===== config.mk =====
export PLATFORM = asap7
export DESIGN_NAME = gate_response_misr
export DESIGN_NICKNAME = d
export VERILOG_FILES = /design/src/rtl/gate_bist_pkg.sv /design/src/rtl/misr_step.sv /design/src/rtl/gate_response_misr.sv
export SDC_FILE = /design/constraint.sdc
export NUM_CORES = 1
export LEC_CHECK = 0
export BUFFER_PORTS_ARGS = -buffer_cell BUFx4_ASAP7_75t_R
export CAP_MARGIN = 0
export CORE_ASPECT_RATIO = 1.2
export CORE_MARGIN = 1
export CORE_UTILIZATION = 57
export CORNER = TC
export CTS_CLUSTER_DIAMETER = 5
export CTS_CLUSTER_SIZE = 24
export DETAILED_ROUTE_END_ITERATION = 6
export GPL_ROUTABILITY_DRIVEN = 0
export MAX_ROUTING_LAYER = M5
export PLACE_DENSITY = 0.82
export SYNTH_ARGS = -nofsm -noshare
export SYNTH_HDL_FRONTEND = slang
export SYNTH_SLANG_ARGS = --single-unit
export TNS_END_PERCENT = 20

===== constraint.sdc =====
# times in ps, capacitances in fF
create_clock -name clk -period 460 [get_ports clk]
set_clock_uncertainty 5 [all_clocks]
set_input_delay 92 -clock clk [delete_from_list [all_inputs] [get_ports clk]]
set_output_delay 92 -clock clk [all_outputs]
set_load 10 [all_outputs]

===== src/rtl/gate_bist_pkg.sv =====
// rtl/gate_bist_pkg.sv - shared types and constants for the gate-model BIST sink
package gate_bist_pkg;

    localparam int GATE_OUT_W = 10;

    // x^10 + x^3 + 1, lower coefficients only
    localparam logic [GATE_OUT_W-1:0] GATE_POLY_10 = 10'h009;
    localparam logic [GATE_OUT_W-1:0] GATE_SEED_10 = 10'h000;

    typedef enum logic [1:0] {
        ST_IDLE  = 2'd0,
        ST_RUN   = 2'd1,
        ST_CHECK = 2'd2,
        ST_DONE  = 2'd3
    } bist_state_e;

endpackage


===== src/rtl/misr_step.sv =====
// rtl/misr_step.sv - one Galois MISR compaction step (shift, feedback, fold in data)
module misr_step #(
    parameter int WIDTH = 10
) (
    input  logic [WIDTH-1:0] sig_i,
    input  logic [WIDTH-1:0] data_i,
    input  logic [WIDTH-1:0] poly_i,
    output logic [WIDTH-1:0] next_o
);

    assign next_o = {sig_i[WIDTH-2:0], 1'b0}
                  ^ (sig_i[WIDTH-1] ? poly_i : '0)
                  ^ data_i;

endmodule


===== src/rtl/gate_response_misr.sv =====
// rtl/gate_response_misr.sv - response compactor: MISR over N vectors, then golden compare
module gate_response_misr
    import gate_bist_pkg::*;
#(
    parameter int                WIDTH = GATE_OUT_W,
    parameter logic [WIDTH-1:0]  POLY  = GATE_POLY_10,
    parameter logic [WIDTH-1:0]  SEED  = GATE_SEED_10,
    parameter int                CNT_W = 16
) (
    input  logic             clk,
    input  logic             rst,
    input  logic             start,
    input  logic             abort,
    input  logic [CNT_W-1:0] num_patterns,
    input  logic [WIDTH-1:0] golden,
    input  logic             resp_valid,
    input  logic [WIDTH-1:0] resp_data,
    output logic             resp_ready,
    output logic             busy,
    output logic             done,
    output logic             pass,
    output logic [WIDTH-1:0] signature,
    output logic [CNT_W-1:0] count
);

    bist_state_e      state_q, state_d;
    logic [WIDTH-1:0] sig_q, sig_d;
    logic [CNT_W-1:0] cnt_q, cnt_d;
    logic [CNT_W-1:0] npat_q, npat_d;
    logic [WIDTH-1:0] golden_q, golden_d;
    logic             pass_q, pass_d;

    logic [WIDTH-1:0] sig_next;
    logic [CNT_W-1:0] cnt_inc;
    logic             accept;

    misr_step #(.WIDTH(WIDTH)) u_misr_step (
        .sig_i  (sig_q),
        .data_i (resp_data),
        .poly_i (POLY),
        .next_o (sig_next)
    );

    assign cnt_inc = cnt_q + CNT_W'(1);
    assign accept  = (state_q == ST_RUN) && resp_valid;

    always_comb begin
        state_d  = state_q;
        sig_d    = sig_q;
        cnt_d    = cnt_q;
        npat_d   = npat_q;
        golden_d = golden_q;
        pass_d   = pass_q;

        case (state_q)
            ST_IDLE, ST_DONE: begin
                if (start && !abort) begin
                    sig_d    = SEED;
                    cnt_d    = '0;
                    npat_d   = num_patterns;
                    golden_d = golden;
                    pass_d   = 1'b0;
                    state_d  = (num_patterns == '0) ? ST_CHECK : ST_RUN;
                end
            end
            ST_RUN: begin
                // The final vector is folded in on the same edge that leaves RUN
                if (accept) begin
                    sig_d = sig_next;
                    cnt_d = cnt_inc;
                    if (cnt_inc == npat_q) begin
                        state_d = ST_CHECK;
                    end
                end
            end
            ST_CHECK: begin
                pass_d  = (sig_q == golden_q);
                state_d = ST_DONE;
            end
            default: state_d = ST_IDLE;
        endcase

        if (abort) begin
            state_d = ST_IDLE;
        end
    end

    always_ff @(posedge clk or posedge rst) begin
        if (rst) begin
            state_q  <= ST_IDLE;
            sig_q    <= SEED;
            cnt_q    <= '0;
            npat_q   <= '0;
            golden_q <= '0;
            pass_q   <= 1'b0;
        end else begin
            state_q  <= state_d;
            sig_q    <= sig_d;
            cnt_q    <= cnt_d;
            npat_q   <= npat_d;
            golden_q <= golden_d;
            pass_q   <= pass_d;
        end
    end

    assign resp_ready = (state_q == ST_RUN);
    assign busy       = (state_q == ST_RUN) || (state_q == ST_CHECK);
    assign done       = (state_q == ST_DONE);
    assign pass       = pass_q;
    assign signature  = sig_q;
    assign count      = cnt_q;

endmodule


==> reports/summary.txt, run 1 <==
Post-CTS sizing = 0
Final WL = 978 µm
Final Cell Area = 60.6 µm²
Max-slew violations = 0
Unrepaired setup endpoints after global routing = no
Cell leakage power = 45.0 nW
CORE AREA = 84.7 µm²
Antenna diodes = 0
Slowest-stage cell, CP = DFFASRHQNx1
Die H = 12.2 µm
CP peak stage delay = 95 ps
Sequential fraction of the synthesis area = 0.421
Port Buffer Count = 70
Starting density of the core = 0.585
Post-synth cell types = 31
Setup violators final = 0
Pin count of the biggest net entering global routing = 56
Final hold vios = 0
Iteration-0 DRC Markers = 94
Most frequent cell after synthesis = DFFASRHQNx1
Leading post-synthesis cells by cell area = DFFASRHQNx1, XNOR2x2, NAND2x1, OA21x2, AO21x1
Maximum clock path buffer count = 2
R2R depth = 7
DRC viols = 0
Tightest Hold Check Type = input pin to flip-flop
Std cell rows = 37
Synth warn = 1
Die Wd = 10.5 µm
Setup TNS Final = 0 ps
Root buf cell = BUFx2
Top fanout value on the critical path = 14
CTS tree = built
CTS Buf Count = 5
Grt ovf = 0
DR vias/cell = 6.48
Max Cap Viol = 0
Run status = completed
I/O pin count = 71
Power Density = 6960 nW/µm²
Dpl cell area = 60.1 µm²
Reg clk slew, reported paths = 51 ps
Post-DP HPWL = 740 µm
Worst-Skew Late Latency = 60 ps
H-Tree Depth = 2
Routed length on M3 = 517 µm
WP data required = 506 ps
Global-route wire length before repair = 1590 µm
Cells on Worst Hold Path = 2
Antenna viol nets, final = 0
Worst-path cell chain = OR4x2, OR3x2, OR2x2, XNOR2x2, AND4x1, AND5x2, OA211x2
Critical path class = flip-flop to flip-flop
Async S/R FF share, synth = 1.00
Top_reg_cell synth = DFFASRHQNx1
Peak VDD IR = 2270 µV
Tmin final = 411 ps
Share of layout cells above drive strength 1 = 0.370
TritonRoute pass-1 iters = 4
Mean Syn Cell Area = 0.142 µm²
Instance count of the mapped netlist = 349
Total GRT Usage = 0.125
Die Area = 128 µm²
Synth top area share = 0.421
FMAX = 2430 MHz
Tightest Pin Transition = 248 ps
Routed vias = 3508
Post-synth top cells = DFFASRHQNx1, NAND2x1, INVx1
Clk sinks = 55
Routed length on M2 = 342 µm
Setup Fix Bufs, Post-CTS = 0
Rel. slew slack = 0.224
CP startpoint kind = flip-flop
DR WL/cell = 1.81 µm
Post-CTS Hold Buffers = 0
Post-synth top area cell = DFFASRHQNx1
Seq cells post-synth = 55
Setup crit end kind = flip-flop
Final cycle utilization of the critical path = 0.894
Area grow syn2layout = 22.5%
WL M4 = 84 µm
WP data arrival = 458 ps
Mapped cell area = 49.5 µm²
Fin nets = 507
Vias in the first global route = 3319
-- cells by family after synthesis --
| logic type | count (synthesis) | share of synthesized area |
|---|---|---|
| adder cells (fa/ha/maj) | 1 | 0.00265 |
| flip-flops | 55 | 0.421 |
| AO/OA/AOI/OAI | 82 | 0.167 |
| buffers and inverters | 55 | 0.0618 |
| XOR/XNOR | 41 | 0.133 |
| other | 1 | 0.000883 |
| AND/OR/NAND/NOR | 114 | 0.213 |
-- area by class of cell --
type / instances / area (µm²)
Fill cell: 475 / 24.1
Tap cell: 74 / 2.16
Sequential cell: 55 / 20.8
Clock buffer: 6 / 0.437
Tie cell: 55 / 2.41
Timing Repair Buffer: 73 / 7.41
Multi-Input combinational cell: 238 / 25.6
Clock inverter: 2 / 0.146
Inverter: 38 / 1.68
-- layer usage --
layer | GRT usage | up-vias | share of wire
M1 | - | 1339 | -
M2 | 0.203 | 1941 | 0.35
M3 | 0.208 | 194 | 0.53
M4 | 0.0328 | 34 | 0.086
M5 | 0.0227 | 0 | 0.034
M6 | - | 0 | 0
M7 | - | - | 0
-- worst max-delay path, delay by kind of cell, from the launching register on --
| family | cells | cell delay [ps] |
|---|---|---|
| compound gates | 1 | 28 |
| simple gates | 5 | 240 |
| flops | 1 | 95 |
| xor+xnor | 1 | 30 |
-- report_power, final --
part / internal, W / total (W) / switching (W) / leakage [nW]
combinational: 0.000101 / 0.000192 / 0.0000913 / 35.2
sequential: 0.000141 / 0.000169 / 0.0000284 / 9.31
clock: 0.0000152 / 0.0000607 / 0.0000455 / 0.563
-- layout by cell type (no fill, tap or decap) --
cell	netlist	layout
OAI21x1	8	8
OR4x2	1	1
OR3x1	16	16
AOI211x1	1	1
AND2x2	7	7
INVx3	0	2
AO32x1	4	4
INVx1	38	37
XOR2x2	11	11
NAND3x1	1	1
OA211x2	4	4
XNOR2x1	2	2
BUFx4	0	70
AO21x1	32	32
AND5x1	1	1
OR2x2	6	6
MAJx2	1	1
OR3x2	2	2
DFFASRHQNx1	55	55
BUFx3	1	3
AOI21x1	3	3
BUFx2	14	6
OA21x2	30	30
TIEHIx1	1	55
XNOR2x2	28	28
NAND2x1	40	40
AND3x1	20	20
AND4x1	2	2
AND5x2	1	1
INVx2	0	1
OR4x1	8	8
NOR2x1	6	6
OR5x1	3	3
-- registers in the layout (all words and copies together), names as in the netlist --
register,count
count,16
golden_q,10
pass,1
state_q,2
npat_q,16
signature,10
-- path summary, 6_finish.rpt --
path | endpoint | from | slack, ps
worst max-delay path | state_q[1]$_DFFE_PP0P_ | count[0]$_DFFE_PP0P_ | 49
worst min-delay path | state_q[0]$_DFFE_PP0P_ | abort | 33
worst max register to register | state_q[1]$_DFFE_PP0P_ | count[0]$_DFFE_PP0P_ | 49
worst min register to register | pass$_DFFE_PP0P_ | pass$_DFFE_PP0P_ | 51
max in group asynchronous | count[5]$_DFFE_PP0P_ | rst | 315
min in group asynchronous | signature[2]$_DFFE_PP0P_ | rst | 80
-- through the flow --
step                cells  power, W  hold WS, ps  setup WS, ps  utilization
floorplan             403  0.000328         49.8          95.6            -
global placement      533  0.000363         53.4          62.3        0.709
detailed placement    533  0.000365         52.6          56.4        0.709
CTS                   541  0.000422         32.3          53.7        0.716
global route          541  0.000435         31.3          43.1        0.716
finish                541  0.000422         32.8          48.6        0.716
Note: power is estimated with default switching activity, not from simulation.
==> run 2: changes to the inputs <==
--- a/config.mk
+++ b/config.mk
@@ -5,6 +5,7 @@
 export SDC_FILE = /design/constraint.sdc
 export NUM_CORES = 1
 export LEC_CHECK = 0
+export ABC_AREA = 1
 export BUFFER_PORTS_ARGS = -buffer_cell BUFx4_ASAP7_75t_R
 export CAP_MARGIN = 0
 export CORE_ASPECT_RATIO = 1.2
==> run 2 against run 1 <==
Power rose by 68%. Largest power group unchanged. Wire length rose by 2.9%. Synthesized area is 8.5% higher. Highest routed layer unchanged. Hold slack better by 13 ps. Sequential share of layout area decreased by 2.3 points. Largest cell class unchanged.
==> reports/summary.txt, run 2 <==
Run status = completed (unchanged)
CTS tree = built (unchanged)
Synth warn = 1 (unchanged)
Reg-to-reg endpoint = state_q[1]$_DFFE_PP0P_ (unchanged)
Most frequent cells in the layout = BUFx4, NOR2x1, INVx1, DFFASRHQNx1, TIEHIx1 (was BUFx4, DFFASRHQNx1, TIEHIx1, NAND2x1, INVx1)
Mean Syn Cell Area = 0.139 µm² (was 0.142 µm²)
Post-CTS Hold Buffers = 0 (unchanged)
Cell leakage power = 43.9 nW (was 45.0 nW)
Worst Setup SP = count[0]$_DFFE_PP0P_ (unchanged)
Setup TNS Final = 0 ps (unchanged)
Worst path buffer plus inverter count = 1 (was 0)
Reg2reg start = count[0]$_DFFE_PP0P_ (unchanged)
Starting density of the core = 0.579 (was 0.585)
Setup Fix Bufs, Post-CTS = 0 (unchanged)
Tightest Hold Check Type = input pin to flip-flop (unchanged)
Post-synth cell types = 35 (was 31)
Final hold vios = 0 (unchanged)
WP data required = 498 ps (was 506 ps)
DRC viols = 0 (unchanged)
Async S/R FF share, synth = 1.00 (unchanged)
Hold Path Sink = golden_q[3]$_DFFE_PP0P_ (was state_q[0]$_DFFE_PP0P_)
R2r setup slk = 76 ps (was 49 ps)
CTS Buf Count = 5 (unchanged)
Iteration-0 DRC Markers = 88 (was 94)
DR WL/cell = 1.73 µm (was 1.81 µm)
Share of layout cells above drive strength 1 = 0.256 (was 0.370)
Maximum clock path buffer count = 2 (unchanged)
WP data arrival = 422 ps (was 458 ps)
Vias in the first global route = 3543 (was 3319)
Antenna diodes = 0 (unchanged)
Sequential cell area = 20.8 µm² (unchanged)
Instance count of the mapped netlist = 385 (was 349)
Sequential fraction of the synthesis area = 0.388 (was 0.421)
Area of the multi-input gates = 28.6 µm² (was 25.6 µm²)
Total GRT Usage = 0.121 (was 0.125)
Cells on Worst Hold Path = 2 (unchanged)
Total power = 0.000710 W (was 0.000422 W)
Area grow syn2layout = 21.0% (was 22.5%)
FMAX = 2600 MHz (was 2430 MHz)
Root buf cell = BUFx2 (unchanged)
TritonRoute pass-1 iters = 3 (was 4)
CORE AREA = 92.7 µm² (was 84.7 µm²)
Peak VDD IR = 3830 µV (was 2270 µV)
H-Tree Depth = 2 (unchanged)
Final WL = 1010 µm (was 978 µm)
Power Density = 10900 nW/µm² (was 6960 nW/µm²)
Crit path max-delay family = simple AND/OR/NAND/NOR gates (unchanged)
Most frequent cell after synthesis = NOR2x1 (was DFFASRHQNx1)
Post-CTS sizing = 0 (unchanged)
Max-slew violations = 0 (unchanged)
Clk sinks = 55 (unchanged)
I/O pin count = 71 (unchanged)
Tightest Pin Transition = 251 ps (was 248 ps)
Post-synth top area cell = DFFASRHQNx1 (unchanged)
Mapped cell area = 53.7 µm² (was 49.5 µm²)
Most common cell after layout, fill and taps aside = BUFx4 (unchanged)
Die Area = 137 µm² (was 128 µm²)
Global-route wire length before repair = 1670 µm (was 1590 µm)
DR vias/cell = 6.25 (was 6.48)
Routed length on M3 = 541 µm (was 517 µm)
Die Wd = 10.9 µm (was 10.5 µm)
Worst-path cell chain = NOR2x2, NAND2x2, NOR2x2, AND2x2, INVx2, AOI21x1, NOR2x1, AND2x2, NAND2x1, OAI21x1, NAND2x1, OAI21x1 (was OR4x2, OR3x2, OR2x2, XNOR2x2, AND4x1, AND5x2, OA211x2)
Final cycle utilization of the critical path = 0.835 (was 0.894)
Post-DP HPWL = 790 µm (was 740 µm)
CP startpoint kind = flip-flop (unchanged)
Routed vias = 3640 (was 3508)
Unrepaired setup endpoints after global routing = no (unchanged)
Post-synth top cells = NOR2x1, INVx1, DFFASRHQNx1 (was DFFASRHQNx1, NAND2x1, INVx1)
Slowest-stage cell, CP = DFFASRHQNx1 (unchanged)
Leading post-synthesis cells by cell area = DFFASRHQNx1, NOR2x1, AO21x1, INVx1, AO22x1 (was DFFASRHQNx1, XNOR2x2, NAND2x1, OA21x2, AO21x1)
Place WS = 82.6 ps (was 56.4 ps)
Reg clk slew, reported paths = 49 ps (was 51 ps)
Port Buffer Count = 70 (unchanged)
Seq cells post-synth = 55 (unchanged)
Setup WS post-layout = 76.1 ps (was 48.6 ps)
R2R depth = 12 (was 7)
WL M4 = 65 µm (was 84 µm)
Post-layout util = 0.701 (was 0.716)
Top fanout value on the critical path = 8 (was 14)
Critical path class = flip-flop to flip-flop (unchanged)
Setup violators final = 0 (unchanged)
Die H = 12.6 µm (was 12.2 µm)
CP peak stage delay = 102 ps (was 95 ps)
Setup crit end kind = flip-flop (unchanged)
Grt ovf = 0 (unchanged)
Hold Startpoint = golden[3] (was abort)
Layout fillers = 492 (was 475)
Std cell rows = 39 (was 37)
Fin cells = 582 (was 541)
Pin count of the biggest net entering global routing = 56 (unchanged)
Rel. slew slack = 0.215 (was 0.224)
Top_reg_cell synth = DFFASRHQNx1 (unchanged)
Max Cap Viol = 0 (unchanged)
Worst-Skew Late Latency = 59 ps (was 60 ps)
Tmin final = 384 ps (was 411 ps)
Fin nets = 544 (was 507)
Antenna viol nets, final = 0 (unchanged)
Routed length on M2 = 363 µm (was 342 µm)
Inst Count DP = 574 (was 533)
Synth top area share = 0.388 (was 0.421)
run 2: cell types whose count changed in the layout (fill, tap and decap cells not counted), moves of 13 or more:
cell / delta
OA21x2: -28
AOI21x1: +13
INVx1: +20
OR3x1: -15
XNOR2x2: -15
NOR2x1: +55
AND3x1: -16
AO22x1: +16
NAND2x1: -18
run 2: area by class of cell:
class,count,share of cell area
Multi-Input combinational cell,253,0.441
Sequential cell,55,0.321
Timing Repair Buffer,71,0.111
Inverter,62,0.0435
Tie cell,55,0.0370
Tap cell,78,0.0350
Clock buffer,8,0.0110
run 2: stage by stage:
stage          instance area, µm²  hold WS, ps
2_1_floorplan                56.1         70.8
3_3_place_gp                 64.2         63.4
3_5_place_dp                 64.2         62.1
4_1_cts                      65.0         44.0
5_1_grt                      65.0         40.2
6_report                     65.0         45.5
run 2: how the worst max path moves through the flow:
stage | to | slack, ps | cells after the start
3_3_place_gp | state_q[1]$_DFFE_PP0P_ | 91 | 12
3_5_place_dp | state_q[1]$_DFFE_PP0P_ | 83 | 12
2_1_floorplan | state_q[0]$_DFFE_PP0P_ | 111 | 12
6_report | state_q[1]$_DFFE_PP0P_ | 76 | 12
4_1_cts | state_q[1]$_DFFE_PP0P_ | 76 | 12
5_1_grt | state_q[1]$_DFFE_PP0P_ | 60 | 12
run 2: cell families (layout without fill, tap and decap cells):
| logic type | after synthesis | after routing | share of synthesized area |
|---|---|---|---|
| AO/OA/AOI/OAI | 93 | 93 | 0.192 |
| XOR/XNOR | 29 | 29 | 0.0877 |
| buffers and inverters | 76 | 141 | 0.0774 |
| flip-flops | 55 | 55 | 0.388 |
| other | 1 | 55 | 0.000815 |
| AND/OR/NAND/NOR | 131 | 131 | 0.254 |
run 2: worst reg2reg max path, delay by kind of cell, from the launching register on:
family | cells | stage delay, ps
AOI/OAI and AO/OA | 3 | 37
buffers and inverters | 1 | 11
DFF | 1 | 102
and+or+nand+nor | 8 | 213
run 2: where the power goes:
group	internal [W]	switching, W	total (W)
combinational	0.000178	0.000213	0.000390
clock	0.0000245	0.0000434	0.0000679
sequential	0.000189	0.0000628	0.000252
total	0.000391	0.000319	0.000710
run 2: metal layers:
layer,share of wire,vias up,GRT usage
M3,0.54,187,0.201
M4,0.065,41,0.0242
M5,0.035,0,0.0277
M1,-,1429,-
M2,0.36,1983,0.198
M6,0,0,-
M7,0,-,-
==> run 3: changes to the inputs <==
--- a/config.mk
+++ b/config.mk
@@ -10,14 +10,14 @@
 export CAP_MARGIN = 0
 export CORE_ASPECT_RATIO = 1.2
 export CORE_MARGIN = 1
-export CORE_UTILIZATION = 57
+export CORE_UTILIZATION = 52
 export CORNER = TC
 export CTS_CLUSTER_DIAMETER = 5
 export CTS_CLUSTER_SIZE = 24
 export DETAILED_ROUTE_END_ITERATION = 6
 export GPL_ROUTABILITY_DRIVEN = 0
 export MAX_ROUTING_LAYER = M5
-export PLACE_DENSITY = 0.82
+export PLACE_DENSITY = 0.79
 export SYNTH_ARGS = -nofsm -noshare
 export SYNTH_HDL_FRONTEND = slang
 export SYNTH_SLANG_ARGS = --single-unit
==> constraint.sdc (replaced) <==
# times in ps, capacitances in fF
create_clock -name clk -period 350 [get_ports clk]
set_clock_uncertainty 5 [all_clocks]
set_input_delay 70 -clock clk [delete_from_list [all_inputs] [get_ports clk]]
set_output_delay 70 -clock clk [all_outputs]
set_load 10 [all_outputs]
==> run 3 against run 2 <==
Via count grew 2.3%. Sequential share of layout area shrank 0.98 points. Sequential power grew 27%. Register-to-register slack lost 63 ps. Largest cell class unchanged.
==> reports/summary.txt, run 3 (synthesis results as in run 2) <==
Run status = completed (unchanged)
Rel. slew slack = 0.560 (was 0.215)
Fin nets = 563 (was 544)
Final hold slack = 26.8 ps (was 45.5 ps)
Maximum clock path buffer count = 2 (unchanged)
CP startpoint kind = flip-flop (unchanged)
FMAX = 2960 MHz
TritonRoute pass-1 iters = 4 (was 3)
Power Density = 14600 nW/µm² (was 10900 nW/µm²)
Most frequent CP cell = INVx1
Cells on Worst Hold Path = 2 (unchanged)
Total power = 0.000976 W (was 0.000710 W)
Std cell rows = 40 (was 39)
Pin count of the biggest net entering global routing = 33 (was 56)
Post-DP HPWL = 867 µm (was 790 µm)
Critical path class = flip-flop to output pin (was flip-flop to flip-flop)
Final hold vios = 0 (unchanged)
Setup TNS Final = 0 ps (unchanged)
Slowest-stage cell, CP = DFFASRHQNx1 (unchanged)
Most common cell after layout, fill and taps aside = BUFx4 (unchanged)
Final cycle utilization of the critical path = 0.964
Most frequent cells in the layout = BUFx4, NOR2x1, INVx1, DFFASRHQNx1, TIEHIx1 (unchanged)
Die Wd = 11.3 µm (was 10.9 µm)
Area of the multi-input gates = 28.8 µm² (was 28.6 µm²)
Setup violators final = 0 (unchanged)
Area grow syn2layout = 24.8% (was 21.0%)
CTS tree = built (unchanged)
Antenna diodes = 0 (unchanged)
Tightest Hold Check Type = input pin to flip-flop (unchanged)
Port Buffer Count = 70 (unchanged)
Starting density of the core = 0.538 (was 0.579)
Antenna viol nets, final = 0 (unchanged)
Setup crit end kind = output pin (was flip-flop)
Iteration-0 DRC Markers = 63 (was 88)
Tmin final = 338 ps
Root buf cell = BUFx4 (was BUFx2)
WP data required = 275 ps (was 498 ps)
DR vias/cell = 6.18 (was 6.25)
Setup WS post-layout = 12.4 ps (was 76.1 ps)
Reg clk slew, reported paths = 32 ps (was 49 ps)
Die H = 13.1 µm (was 12.6 µm)
I/O pin count = 71 (unchanged)
Place WS = 7.74 ps (was 82.6 ps)
WP data arrival = 263 ps (was 422 ps)
Worst-Skew Late Latency = 61 ps (was 59 ps)
Total GRT Usage = 0.118 (was 0.121)
CTS Buf Count = 5 (unchanged)
R2R depth = 12 (unchanged)
Global-route wire length before repair = 1730 µm (was 1670 µm)
Die Area = 148 µm² (was 137 µm²)
Top fanout value on the critical path = 5 (was 8)
Peak VDD IR = 4810 µV (was 3830 µV)
Tightest Pin Transition = 141 ps (was 251 ps)
Worst-path cell chain = INVx1, AND2x4, NOR2x1, INVx1, BUFx4 (was NOR2x2, NAND2x2, NOR2x2, AND2x2, INVx2, AOI21x1, NOR2x1, AND2x2, NAND2x1, OAI21x1, NAND2x1, OAI21x1)
Layout fillers = 568 (was 492)
DR WL/cell = 1.78 µm (was 1.73 µm)
Cell leakage power = 47.3 nW (was 43.9 nW)
H-Tree Depth = 2 (unchanged)
CP peak stage delay = 68 ps (was 102 ps)
Share of layout cells above drive strength 1 = 0.287 (was 0.256)
DRC viols = 0 (unchanged)
Routed vias = 3725 (was 3640)
CORE AREA = 99.7 µm² (was 92.7 µm²)
Vias in the first global route = 3587 (was 3543)
Grt ovf = 0 (unchanged)
Unrepaired setup endpoints after global routing = no (unchanged)
Final WL = 1070 µm (was 1010 µm)
Max Cap Viol = 0 (unchanged)
Max-slew violations = 0 (unchanged)
Clk sinks = 55 (unchanged)
Sequential cell area = 20.8 µm² (unchanged)
-- run 3: routing by layer --
layer | track usage | wire, µm | vias up
M2 | 0.192 | 376 | 2039
M7 | - | 0 | -
M6 | - | 0 | 0
M4 | 0.0263 | 78 | 43
M1 | - | - | 1465
M3 | 0.196 | 585 | 178
M5 | 0.0257 | 35 | 0
-- run 3: worst paths after layout --
check,from,endpoint,slack [ps]
max,state_q[0]$_DFFE_PP0P_,busy,12
max in group asynchronous,rst,count[3]$_DFFE_PP0P_,216
max reg2reg,count[5]$_DFFE_PP0P_,state_q[0]$_DFFE_PP0P_,13
min in group asynchronous,rst,npat_q[12]$_DFFE_PP0P_,37
min,golden[6],golden_q[6]$_DFFE_PP0P_,27
min reg2reg,pass$_DFFE_PP0P_,pass$_DFFE_PP0P_,61
-- run 3: cell type report --
cell class	count	area share
tie	55	0.0359
clock inverter	2	0.00283
clock buffer	6	0.0102
multi-input combinational	253	0.429
tap	80	0.0348
sequential	55	0.311
inverter	62	0.0422
timing repair buffer	90	0.134
-- run 3: repair_timing --
item                       in CTS  in global routing
setup buffers                   1                  4
cloned                          0                  0
hold buffers                    0                  0
setup endpoints to repair       1                  3
pin swaps                       0                  5
gates resized for setup         0                  2
-- run 3: worst max-delay path: cells and delay by family, from the launching register on --
kind	cells	cell delay [ps]
flip-flops	1	68
buffers and inverters	3	81
AND/OR/NAND/NOR	2	51
-- run 3: per-stage QoR --
step | instances | instance area [µm²] | utilization
after global placement | 590 | 65.6 | 0.658
after global routing | 603 | 67.0 | 0.672
after CTS | 599 | 66.5 | 0.667
final | 603 | 67.0 | 0.672
after floorplan | 439 | 56.1 | -
after detailed placement | 590 | 65.6 | 0.658
-- run 3: power breakdown --
part / switching, W / internal [W]
logic: 0.000299 / 0.000254
registers: 0.0000725 / 0.000249
clock network: 0.0000626 / 0.0000390
